<file path="src/rtl/lau_pkg.sv">
// Shared arithmetic-unit types: the prefix-logic performance selector.
// Latency: n/a (types only).
// Backpressure: n/a.
//
// Contents:
//   speed_e  SLOW = ripple prefix chain (smallest, longest path)
//            FAST = Kogge-Stone prefix tree (log2 depth)
package lau_pkg;

  typedef enum logic {
    SLOW = 1'b0,
    FAST = 1'b1
  } speed_e;

endpackage : lau_pkg

</file>
<file path="src/rtl/IncDec.sv">
// Incrementer/decrementer: z_o = a_i + 1 (dec_i=0) or a_i - 1 (dec_i=1), modulo 2^width.
// Latency: purely combinational, zero cycles.
// Backpressure: none; output always valid for the current inputs.
//
// Ports:
//   a_i    [width-1:0]  operand (A)
//   dec_i               direction (DEC): 1 = decrement, 0 = increment
//   z_o    [width-1:0]  result
//
// Parameters:
//   width  operand width, legal range 2..64
//   speed  lau_pkg::speed_e, selects ripple (SLOW) or Kogge-Stone (FAST) prefix
module IncDec
  import lau_pkg::*;
#(
  parameter int     width = 8,
  parameter speed_e speed = FAST
) (
  input  logic [width-1:0] a_i,
  input  logic             dec_i,
  output logic [width-1:0] z_o
);

  // Bit i toggles when every lower bit "propagates": all ones for an
  // increment, all zeros for a decrement. Only bits 0..width-2 can feed a
  // higher bit, so the MSB never enters the prefix network.
  localparam int pw     = width - 1;
  localparam int levels = (pw > 1) ? $clog2(pw) : 0;

  logic [pw-1:0]    prop;
  logic [width-1:0] toggle;

  assign prop = a_i[pw-1:0] ^ {pw{dec_i}};

  if (speed == FAST) begin : g_fast
    // lvl[l][i] = AND of prop[i-(2^l)+1 .. i], clipped at bit 0.
    logic [levels:0][pw-1:0] lvl;

    assign lvl[0] = prop;

    for (genvar l = 0; l < levels; l++) begin : g_lvl
      for (genvar i = 0; i < pw; i++) begin : g_bit
        if (i >= (1 << l)) begin : g_and
          assign lvl[l+1][i] = lvl[l][i] & lvl[l][i-(1<<l)];
        end else begin : g_pass
          assign lvl[l+1][i] = lvl[l][i];
        end
      end
    end

    assign toggle = {lvl[levels], 1'b1};
  end else begin : g_slow
    logic [width-1:0] chain;

    always_comb begin
      logic acc;
      acc      = 1'b1;
      chain[0] = 1'b1;
      for (int i = 1; i < width; i++) begin
        acc      = acc & prop[i-1];
        chain[i] = acc;
      end
    end

    assign toggle = chain;
  end

  assign z_o = a_i ^ toggle;

endmodule : IncDec

</file>
<file path="src/rtl/updown_counter.sv">
// Up/down counter with synchronous clear/load, terminal count and wrap pulse.
// Latency: one cycle from clr_i/load_i/en_i to count_o and wrap_o; tc_o is combinational.
// Backpressure: none; every enabled cycle takes exactly one step.
//
// Ports:
//   clk_i       clock, rising edge
//   rst_ni      asynchronous active-low reset (count_o = 0, wrap_o = 0)
//   clr_i       synchronous clear (highest priority)
//   load_i      synchronous load of load_val_i
//   load_val_i  [width-1:0] load value
//   en_i        count enable, one step per enabled cycle
//   dec_i       direction: 1 = down, 0 = up
//   count_o     [width-1:0] registered count
//   tc_o        terminal count: count at max going up, or at 0 going down
//   wrap_o      registered one-cycle pulse after a step taken at terminal count
//
// Build option: define UPDOWN_COUNTER_SATURATE_EN to make a step at terminal
// count hold the value instead of wrapping; wrap_o then flags saturation.
module updown_counter
  import lau_pkg::*;
#(
  parameter int     width = 8,
  parameter speed_e speed = FAST
) (
  input  logic             clk_i,
  input  logic             rst_ni,
  input  logic             clr_i,
  input  logic             load_i,
  input  logic [width-1:0] load_val_i,
  input  logic             en_i,
  input  logic             dec_i,
  output logic [width-1:0] count_o,
  output logic             tc_o,
  output logic             wrap_o
);

  logic [width-1:0] count_q;
  logic [width-1:0] count_d;
  logic [width-1:0] step;
  logic             wrap_q;
  logic             wrap_d;
  logic             tc;

  IncDec #(
    .width (width),
    .speed (speed)
  ) u_incdec (
    .a_i   (count_q),
    .dec_i (dec_i),
    .z_o   (step)
  );

  // The live dec_i selects which boundary counts as terminal, so a direction
  // change in the same cycle as en_i is judged against the new direction.
  assign tc = dec_i ? (count_q == '0) : (count_q == '1);

  // Priority: clear > load > step > hold. Only a step can raise wrap.
  always_comb begin
    count_d = count_q;
    wrap_d  = 1'b0;
    if (clr_i) begin
      count_d = '0;
    end else if (load_i) begin
      count_d = load_val_i;
    end else if (en_i) begin
      wrap_d = tc;
`ifdef UPDOWN_COUNTER_SATURATE_EN
      if (!tc) begin
        count_d = step;
      end
`else
      count_d = step;
`endif
    end
  end

  always_ff @(posedge clk_i or negedge rst_ni) begin
    if (!rst_ni) begin
      count_q <= '0;
      wrap_q  <= 1'b0;
    end else begin
      count_q <= count_d;
      wrap_q  <= wrap_d;
    end
  end

  assign count_o = count_q;
  assign tc_o    = tc;
  assign wrap_o  = wrap_q;

endmodule : updown_counter

</file>
<file path="config.mk">
export PLATFORM = asap7
export DESIGN_NAME = updown_counter
export DESIGN_NICKNAME = d
export VERILOG_FILES = /design/src/rtl/lau_pkg.sv /design/src/rtl/IncDec.sv /design/src/rtl/updown_counter.sv
export SDC_FILE = /design/constraint.sdc
export NUM_CORES = 1
export LEC_CHECK = 0
export BUFFER_PORTS_ARGS = -buffer_cell BUFx2_ASAP7_75t_R
export CORE_ASPECT_RATIO = 1.2
export CORE_UTILIZATION = 54
export CORNER = WC
export CTS_BUF_LIST = BUFx8_ASAP7_75t_R
export DETAILED_ROUTE_END_ITERATION = 12
export GPL_TIMING_DRIVEN = 0
export PLACE_DENSITY_LB_ADDON = 0.2
export SETUP_SLACK_MARGIN = 30.0
export SLEW_MARGIN = 20
export SYNTH_ARGS = -nofsm -noshare
export SYNTH_HDL_FRONTEND = slang
export SYNTH_SLANG_ARGS = --single-unit
</file>
<file path="constraint.sdc">
# times in ps, capacitances in fF
create_clock -name clk_i -period 510 [get_ports clk_i]
set_input_delay 76.5 -clock clk_i [delete_from_list [all_inputs] [get_ports clk_i]]
set_output_delay 76.5 -clock clk_i [all_outputs]
set_load 2 [all_outputs]
</file>
==> run summary, run 1 <==
The synthesized netlist devotes 27.0% of its cell area to simple gates. The DRC violation count after routing is 0, and the fraction of the cycle the final worst path needs is 91.3%. The tree is rooted in a BUFx8_ASAP7_75t_R. For this run, the leading register cell type out of synthesis is DFFASRHQNx1_ASAP7_75t_R.

The number of CTS-inserted buffers is 3, and the pin count of the biggest net entering global routing is 11. Clock-pin slew was measured on the worst setup and hold paths at 16 ps. The critical-path cell with the highest stage delay is DFFASRHQNx1_ASAP7_75t_R. The per-cell routed wire length was 1.28 µm; the post-layout worst setup margin was 44.6 ps.

The synthesized design spends more area on one cell type than any other, namely DFFASRHQNx1_ASAP7_75t_R. The async set or reset register ratio after synthesis is 100%. The synthesized instance count was 91. Traced cell by cell, the critical path runs through BUFx6f -> OR5x1 -> OR4x1 -> OAI21x1 -> BUFx3. The later pin in the worst-skew pair is clocked with a latency of 59 ps.

For the worst-case clock skew, the log shows 1.20 ps. In this run the remaining antenna-violating nets after routing total 0. In this run, the number of DRC markers left after iteration 0 of detailed routing was 5.

STA classifies the critical path startpoint as a flip-flop. The floorplan die width was 6.17 µm; the global-route track usage on M3 was 12.8%. For the total of max-cap violations, the log shows 0. For the M2 layer usage reported by global route, the log shows 13.1%. First-pass iteration count of the detailed router: 4. The biggest fanout along the worst timing path was 7.

For the number of buffers between clock root and the deepest sink, the log shows 2. A synthesized cell averages 0.124 µm². The min-delay analysis places its worst path in the category in2async.

Adding up every negative setup slack in the final design gives 0 ps. The congestion estimate from routability-driven global placement came to 0.470. For this design the static power due to leakage is 0.166 µW. 24 I/O pins were placed. The number of global-route vias before repair was 885. The run finished with clean final reports. On the worst path, the slowest cell contributes a delay of 90 ps. The floorplan has 18 rows.

Sequential cells were found to cover 30.2% of the synthesized design area. The worst-case reg-to-reg path depth is 7, and the worst hold slack after final layout is 17.8 ps. Count of final hold-check violations: 0. The run gives 19.9 µm² as the core box area. The count of H-tree levels built during CTS is 1, and the antenna cell count is 0. In this run the tool buffered the top-level ports with 22 buffer cells. The post-detailed-route via-to-cell ratio is 5.41, and the data arrival time of the worst path is 389 ps. The main combinational cell family by area after synthesis is simple AND/OR/NAND/NOR gates. The number of library cell types mapped by synthesis came out at 27. VDD sags by at most 1.77 mV.

The worst pin sits at a relative slew slack of 71.1%. Setup repair after global routing left no endpoint under its margin. The share of the synthesized area in the top cell type was 30.2%. Of the total synthesized cell area, the portion taken by full adders, half adders and majority gates is 0%. Setup violations remaining at the end of the flow were counted as 0. The xor/xnor share of the synthesized area is 11.5%. The critical path is of the reg2out type.

Most frequent cell after synthesis: INVx1_ASAP7_75t_R. The die covers 43.3 µm². Once detailed placement completed, the half-perimeter wirelength came to 171 µm.

Yosys attributes the largest share of cell area to DFFASRHQNx1_ASAP7_75t_R 30%, XNOR2x2_ASAP7_75t_R 9.9%, AO21x1_ASAP7_75t_R 5.4%. The worst path in the final design needs a cycle of 465 ps, including I/O delays and setup. Global-route total usage across every layer: 6.52%.

The post-synthesis to final-layout area growth was 35.4%. Transition at the pin with the smallest max-transition slack: 92.5 ps. CTS saw 9 sinks. The starting density of the core came out at 56.6%. Global routing consumed, on the M4 layer, 2.37% of the routing resources. OpenSTA, run right after detailed placement, puts the worst setup slack at 71.7 ps. After detailed routing, the total wire length is 211 µm. The run gives 144 as the number of nets in the finished design.

The post-route netlist has 51.2% of its cells at a drive strength greater than 1. The routed layout has 892 vias. The cell area power density was 3620 nW/µm². The design draws 55.3 µW. The first global-routing pass estimated 355 µm of wire. The complex-gate fraction of the synthesized area came out at 18.3%. Ranked by instance count, the synthesized netlist is headed by 12 x INVx1_ASAP7_75t_R, 9 x DFFASRHQNx1_ASAP7_75t_R, 7 x AO21x1_ASAP7_75t_R, 7 x XNOR2x2_ASAP7_75t_R, 6 x AND2x2_ASAP7_75t_R.

The logs give 1 for the number of warnings printed during yosys synthesis and 434 ps for the required time of the critical path. Summing every instance area after synthesis gives 11.3 µm². The floorplan step set the die height to 7.01 µm. Synthesis inferred 9 register bits.

For the count of final max-slew check failures, the log shows 0. TritonCTS built the clock tree. The tools report the highest attainable clock frequency as 2150 MHz. The aggregate global routing overflow is 0.

The worst setup path is captured at an output pin. The global routing stage identified its most utilized layer as M2.
[stage by stage]
step,util [%],area [µm²],std cells
2_1_floorplan,-,11.6,99
3_3_place_gp,71.6,14.3,157
3_5_place_dp,71.6,14.3,157
4_1_cts,74.9,14.9,162
5_1_grt,76.6,15.3,165
6_report,76.6,15.3,165
[routing by layer]
| layer | share of wire (%) | wire, µm |
|---|---|---|
| M7 | 0 | 0 |
| M3 | 49 | 104 |
| M2 | 32 | 68 |
| M6 | 0 | 0 |
| M4 | 12 | 25 |
| M5 | 6.2 | 13 |
[worst max-delay path: cells and delay by family (launching register included)]
kind | cells | cell delay, ps
AOI/OAI and AO/OA | 1 | 26
buffers and inverters | 2 | 73
DFF | 1 | 90
and+or+nand+nor | 2 | 140
[what timing repair did]
item | 4_1_cts | 5_1_grt
setup buffers | 1 | 3
hold buffers | 0 | 0
endpoints found under the hold margin | 0 | 0
gates resized for setup | 0 | 3
setup endpoints to repair | 1 | 1
pin swaps | 0 | 1
[worst paths after layout]
kind	startpoint	end	slack, ps
max	count_o[1]	tc_o	45
min	rst_ni	count_o[6]	18
max reg2reg	count_o[1]	count_o[7]	81
min reg2reg	count_o[7]	wrap_o	114
max in group asynchronous	rst_ni	count_o[1]	477
min in group clk_i	clr_i	count_o[6]	65
[power by group]
group	total (µW)	switching, µW	leakage [µW]	internal (µW)
Sequential	14.1	1.35	0.0186	12.7
Clock	21.8	5.92	0.0103	15.8
Combinational	19.5	8.43	0.137	10.9
Total	55.3	15.7	0.166	39.4
[placed cells by master (no fill, tap or decap), types with 3 or more instances in the layout]
cell type,count
NAND2x1_ASAP7_75t_R,4
TIEHIx1_ASAP7_75t_R,9
NOR2x1_ASAP7_75t_R,3
BUFx8_ASAP7_75t_R,3
BUFx2_ASAP7_75t_R,30
DFFASRHQNx1_ASAP7_75t_R,9
OA21x2_ASAP7_75t_R,4
OA211x2_ASAP7_75t_R,4
AND2x2_ASAP7_75t_R,6
INVx1_ASAP7_75t_R,13
OR2x2_ASAP7_75t_R,4
OAI21x1_ASAP7_75t_R,4
BUFx6f_ASAP7_75t_R,4
XNOR2x2_ASAP7_75t_R,7
AO21x1_ASAP7_75t_R,7
[registers in the layout, indices dropped and copies added (netlist names)]
| signal | count |
|---|---|
| count_o | 8 |
| wrap_o | 1 |
[layout make-up]
cell class / instances / area (µm²)
multi-input cells: 59 / 6.42
fillers: 124 / 4.67
flip-flops and latches: 9 / 3.41
repair buffers: 26 / 1.91
well taps: 36 / 1.05
plain buffers: 9 / 0.948
inverters: 13 / 0.583
clock buffers: 3 / 0.525
tie cells: 9 / 0.394
clock inverters: 1 / 0.0437
[cells by family (layout without fill, tap and decap cells)]
family	count (synthesis)	count (layout)
AOI/OAI and AO/OA	20	20
other	1	9
DFF	9	9
xor gates and xnor gates	8	8
and+or+nand+nor	31	31
buffers and inverters	22	52
No activity file was read; power rests on OpenSTA's default activity.
==> run 2, diff against run 1 <==
==> constraint.sdc (replaced) <==
# times in ps, capacitances in fF
create_clock -name clk_i -period 534 [get_ports clk_i]
set_input_delay 80.1 -clock clk_i [delete_from_list [all_inputs] [get_ports clk_i]]
set_output_delay 80.1 -clock clk_i [all_outputs]
set_load 2 [all_outputs]
==> run summary, run 2 (same netlist as run 1, synthesis figures left out) <==
The analysis attributes to net switching a power of 14.7 µW. The ratio of cells with drive above 1 in the final layout is 49.6%, and the biggest fanout along the worst timing path is 6. From left edge to right edge, the die measures 6.17 µm. The run finished with clean final reports. The portion of total power attributed to the clock network came out at 40.2%. After layout, the minimum clock period comes to 487 ps.

The later pin in the worst-skew pair is clocked with a latency of 59 ps. The number of global-route vias before repair was 877. Transition at the pin with the smallest max-transition slack: 93.4 ps. The tools report the count of final hold-check violations as 0.

Setup violations remaining at the end of the flow were counted as 0. The most common library cell in the layout ignoring fill and taps was BUFx2_ASAP7_75t_R. The initial utilization of the core area, before any placement, comes to 56.6%. Counting tap cells, the placed design contains a total of 157 instances. The tree built by TritonCTS fans out to 9 sinks.

The worst setup path is launched from a flip-flop. In the layout the commonest cells are 27 x BUFx2_ASAP7_75t_R, 13 x INVx1_ASAP7_75t_R, 9 x DFFASRHQNx1_ASAP7_75t_R, 9 x TIEHIx1_ASAP7_75t_R. Fill cells in the final layout number 123.

The tool flagged a number of max-cap violations equal to 0. Number of CTS-inserted buffers: 3. Type of the most critical hold path: in2async. The run gives 407 ps as the data arrival time of the worst path. Buffers placed on the I/O ports in this run total 22.

Hold timing on the final database bottoms out at a slack of 21.5 ps. The worst setup path is of the reg2out kind. The logs give 0 for the number of buffers added to fix hold violations after cts and 1.65 mV for the maximum VDD drop. Source of the critical timing path: count_o[3]. After layout, the worst setup slack is 46.5 ps. The tools report the count of final max-slew check failures as 0. The tree is rooted in a BUFx8_ASAP7_75t_R.

The global-route total usage across every layer is 6.42%, and the cell area power density is 3480 nW/µm². The worst path uses 91.3% of the clock period. The worst flop-to-flop path endpoint is count_o[7]. The number of nets in the finished design came out at 140.

The run gives 19.9 µm² as the core box area. For flop-to-flop paths, the worst setup slack is 91 ps. The floorplan step defined a die boundary enclosing 43.3 µm².

The register with the most flip-flops in the layout has 8 of them. For this run the aggregate overflow at the end of global routing stands at 0. The proportion of power drawn by combinational gates was 33.6%; the sum of routed wire segments on M2 was 68 µm.

Counting cells, the worst reg-to-reg path comes to 6. M3 layer wire length in the routed design: 98 µm. For the DRC violation count after routing, the log shows 0.

In this run the tightest slew margin relative to its limit is 70.8%. In this run the worst setup path terminates at tc_o. The antenna cell count was 0. The longest clock path from root to sink contains 2 buffers. Pin placement for this block handled 24 I/O pins.

The startpoint identified for the worst register-to-register timing path is count_o[3]. TritonCTS built the clock tree. For the setup TNS, the log shows 0 ps. The CTS clock-pin slew for the worst setup and hold paths was 16 ps; the portion of total power attributed to sequential cells was 26.2%. Once the clock tree was built, the setup fixing pass inserted 0 buffers. The highest attainable clock frequency is 2050 MHz.

The detail route stage leaves a number of antenna-violating nets equal to 0. The share of total power consumed by net switching works out to 28.5%. The per-cell routed wire length was 1.28 µm. The internal portion of the total power is 36.8 µW.

In this run, post-CTS repair resized a total of 0 instances. For the post-layout total power, the log shows 51.7 µW. The first-pass iteration count of the detailed router was 2. Summing over every cut layer, the via total after detailed routing is 918. Dividing the detail-routed via count by the number of cells gives 5.70. Setup repair after global routing left no endpoint under its margin. For this design the static power due to leakage is 0.158 µW. The number of standard-cell rows in the floorplan was 18; the post-placement setup slack was 95.7 ps. From synthesis to final layout, the design area changed by 31.7%. The wire-length estimate of the detail-placed layout is 171 µm.

Die span in y: 7.01 µm. For the required time of the critical path, the log shows 454 ps. Global-route wire length before repair: 349 µm.

The run gives 206 µm as the final wirelength. After the flow finishes, the layout carries non-filler instances totaling 161. The run gives 1 as the count of H-tree levels built during CTS. For the routed length on M4, the log shows 25 µm. The tools report the kind of end point of the critical path as an output pin. For the number of DRC markers in iteration 0, the log shows 6. Entering global routing, the biggest net connects 11 pins. For the worst-case clock skew, the log shows 1.25 ps. For the final weighted congestion in routability-driven placement, the log shows 0.470.
## run 2: changes by cell type in the layout (fill, tap and decap cells not counted), sizes merged
cell  before  now
BUF       38   34
## run 2: power by group through the flow
| stage | Sequential [µW] | Clock (µW) | Combinational, µW |
|---|---|---|---|
| 6_report | 13.6 | 20.8 | 17.4 |
| 5_1_grt | 13.7 | 21.6 | 18.1 |
| 4_1_cts | 13.5 | 20.9 | 17.4 |
| 3_5_place_dp | 13.7 | 0 | 17.4 |
| 3_3_place_gp | 13.7 | 0 | 17.2 |
| 2_1_floorplan | 13.5 | 0 | 13.4 |
## run 2: cell type report
class / instances / area [µm²] / area share, %
Buffer: 9 / 0.831 / 5.59
Clock buffer: 3 / 0.525 / 3.53
Clock inverter: 1 / 0.0437 / 0.294
Inverter: 13 / 0.583 / 3.93
Multi-Input combinational cell: 59 / 6.42 / 43.2
Sequential cell: 9 / 3.41 / 23.0
Tap cell: 36 / 1.05 / 7.07
Tie cell: 9 / 0.394 / 2.65
Timing Repair Buffer: 22 / 1.60 / 10.8
## run 2: worst min-delay path by stage
stage                       from         end  cells after the start
after detailed placement  rst_ni      wrap_o                      1
after CTS                 rst_ni      wrap_o                      1
after global placement    rst_ni  count_o[6]                      1
final                     rst_ni      wrap_o                      1
after floorplan           rst_ni  count_o[0]                      0
after global routing      rst_ni      wrap_o                      1
## run 2: worst max-delay path, stage by stage, from the launching register on
cell and delay (ps):
DFFASRHQNx1_ASAP7_75t_R 121, OR5x1_ASAP7_75t_R 91, OR4x1_ASAP7_75t_R 70, OAI21x1_ASAP7_75t_R 26, BUFx2_ASAP7_75t_R 39
## run 2: per-layer routing
| layer | GRT usage [%] | up-vias | part of all wire (%) |
|---|---|---|---|
| M7 | 0 | - | 0 |
| M6 | 0 | 0 | 0 |
| M2 | 13.0 | 477 | 33 |
| M1 | - | 357 | - |
| M3 | 12.3 | 68 | 48 |
| M4 | 2.37 | 16 | 12 |
| M5 | 4.03 | 0 | 6.8 |
## run 2: stage by stage
step                      cell area [µm²]  util [%]
after global placement               14.3      71.6
after CTS                            14.9      74.5
after detailed placement             14.3      71.6
after global routing                 14.9      74.5
final                                14.9      74.5
after floorplan                      11.6         -
==> run 3, diff against run 2 <==
--- a/config.mk
+++ b/config.mk
@@ -7,7 +7,7 @@
 export LEC_CHECK = 0
 export BUFFER_PORTS_ARGS = -buffer_cell BUFx2_ASAP7_75t_R
 export CORE_ASPECT_RATIO = 1.2
-export CORE_UTILIZATION = 54
+export CORE_UTILIZATION = 33
 export CORNER = WC
 export CTS_BUF_LIST = BUFx8_ASAP7_75t_R
 export DETAILED_ROUTE_END_ITERATION = 12
==> run summary, run 3 (same netlist as run 1, synthesis figures left out) <==
The count of final max-slew check failures is 0, and the data arrival time of the worst path is 407 ps. After routing, the total negative slack on setup checks comes to 0 ps. In this run the critical register-to-register path is launched from count_o[3]. The per-cell routed wire length came out at 1.30 µm.

After filler insertion, the fill cell instance count of the layout stands at 178. The starting density of the core was 34.3%; the buffers plus inverters on the worst setup path was 1. The floorplan step set the die width to 7.34 µm.

For the count of final hold-check violations, the log shows 0. For the total number of clock tree sinks, the log shows 9. In this run the vertical extent of the chip is 8.41 µm.

Among all stages on the critical path, the largest delay is contributed by DFFASRHQNx1_ASAP7_75t_R. The highest routing layer actually used was M5. The flip-flop count of the largest register, all copies and words added is 8.

The antenna cell count was 0; the number of buffers between clock root and the deepest sink was 2. The number of CTS-inserted buffers was 3; the count of H-tree levels built during CTS was 1. The path class of the tightest hold or removal check is in2async. The fraction of the cycle the final worst path needs is 91.3%, and the transition at the pin with the smallest max-transition slack is 93.4 ps.

The post-layout worst setup margin was 46.5 ps; the core box area was 32.9 µm². The ratio of cells with drive above 1 in the final layout came out at 49.6%. Derived from the worst setup path, the maximum achievable clock frequency is 2050 MHz.

In the layout the commonest cells are 27 x BUFx2_ASAP7_75t_R, 13 x INVx1_ASAP7_75t_R, 9 x DFFASRHQNx1_ASAP7_75t_R, 9 x TIEHIx1_ASAP7_75t_R. For the worst-case clock skew, the log shows 1.09 ps. The floorplan die area is 61.7 µm², and the CTS clock-pin slew for the worst setup and hold paths is 15 ps. After layout, the design draws a total of 51.5 µW. Setup repair after global routing left no endpoint under its margin.

The cell area power density was 3400 nW/µm². The run gives 454 ps as the required time of the critical path. The logs give 11 for the pin count of the biggest net entering global routing and 82 µm for the sum of routed wire segments on M2. The delay of the slowest cell on the worst path works out to 120 ps.

STA classifies the critical path endpoint as an output pin. For the max-slew headroom at the worst pin, the log shows 70.8%. The first global-routing pass estimated 361 µm of wire. The tool flagged a number of max-cap violations equal to 0. The critical path goes through OR5x1 -> OR4x1 -> OAI21x1 -> BUFx2.

In the global route stage, overall resource usage came out at 4.73%. The post-detailed-route count of antenna-violating nets is 0. The number of DRC markers in iteration 0 is 0, and the M3 layer wire length in the routed design is 108 µm. The DRC violation count after routing was 0; the aggregate global routing overflow was 0.

The run gives 0 as the number of buffers inserted to repair setup after CTS. The tools report the number of I/O pins as 24. For the worst-skew pair, the clock arrives at the later sink with an insertion delay of 59 ps. The total of buffers placed on input and output ports is 22, and the first-pass iteration count of the detailed router is 1.

Buffers inserted to repair hold after CTS numbered 0. Critical path start-end classification: reg2out. CTS placed an instance of BUFx8_ASAP7_75t_R at the clock tree root. In this run the critical register-to-register path is captured at count_o[7].

The final weighted congestion in routability-driven placement came out at 0.458. In the routed layout, each cell is associated on average with a via count of 5.15. The flow ran to the end, and the final reports show no timing, DRC or antenna violations. In this run the core area contains 23 standard-cell rows. The analysis attributes to cell leakage a power of 0.158 µW. The worst register-to-register path has a depth of 6. TritonCTS built the clock tree. The total number of vias is 881. Gates resized during post-CTS repair numbered 0. The final layout contains routed wiring with a total length of 223 µm.

The biggest fanout along the worst timing path works out to 6. The run gives 16 µm as the routed length on M4. IR analysis of the VDD net gives a maximum drop of 2.51 mV.

The cell family contributing the most delay on the critical path is simple AND/OR/NAND/NOR gates. The most common library cell in the layout ignoring fill and taps is BUFx2_ASAP7_75t_R. After layout, the minimum clock period comes to 487 ps. Compared with the post-synthesis result, the final layout area differs by 34.2%.

The number of global-route vias before repair was 869. The run gives 189 µm as the placed wire-length estimate after detailed placement. The worst setup path is launched from a flip-flop. Cells fill 46.1% of the core in the end. The post-placement setup slack is 94.1 ps, and the number of nets in the finished design is 140. The register-to-register setup slack came out at 97 ps. The tools report the final number of setup-violating endpoints as 0.
run 3: cell counts in the layout (fill, tap and decap cells not counted):
Identical to the previous run, type by type.
run 3: worst max path at each step:
stage                 end        from  depth (start not counted)  slack [ps]
6_report             tc_o  count_o[3]                          4          47
2_1_floorplan  count_o[7]  count_o[3]                          6         111
3_5_place_dp   count_o[7]  count_o[3]                          6          94
4_1_cts              tc_o  count_o[3]                          4          42
5_1_grt              tc_o  count_o[3]                          4          34
3_3_place_gp   count_o[7]  count_o[3]                          6          97
run 3: power breakdown:
part | internal (µW) | switching (µW) | leakage (µW) | total [µW]
clock | 15.1 | 5.40 | 0.0103 | 20.5
combinational | 9.60 | 7.67 | 0.129 | 17.4
sequential | 12.1 | 1.42 | 0.0186 | 13.6
run 3: final cells by class:
class                           instances  area [µm²]  area share, %
Inverter                               13       0.583           3.85
Clock buffer                            3       0.525           3.46
Tap cell                               46        1.34           8.85
Sequential cell                         9        3.41           22.5
Timing Repair Buffer                   22        1.60           10.6
Multi-Input combinational cell         59        6.42           42.3
Tie cell                                9       0.394           2.60
Buffer                                  9       0.831           5.49
Clock inverter                          1      0.0437          0.289
run 3: routing by layer:
| metal | GRT usage [%] | up-vias |
|---|---|---|
| M1 | - | 358 |
| M2 | 9.38 | 468 |
| M3 | 9.54 | 40 |
| M4 | 1.40 | 15 |
| M5 | 2.79 | 0 |
| M6 | 0 | 0 |
| M7 | 0 | - |
run 3: through the flow:
step	cells	hold WS (ps)	area [µm²]
3_3_place_gp	167	84.9	14.6
4_1_cts	171	22.2	15.1
3_5_place_dp	167	85.2	14.6
5_1_grt	171	22.6	15.1
2_1_floorplan	99	51.9	11.6
6_report	171	21.3	15.1
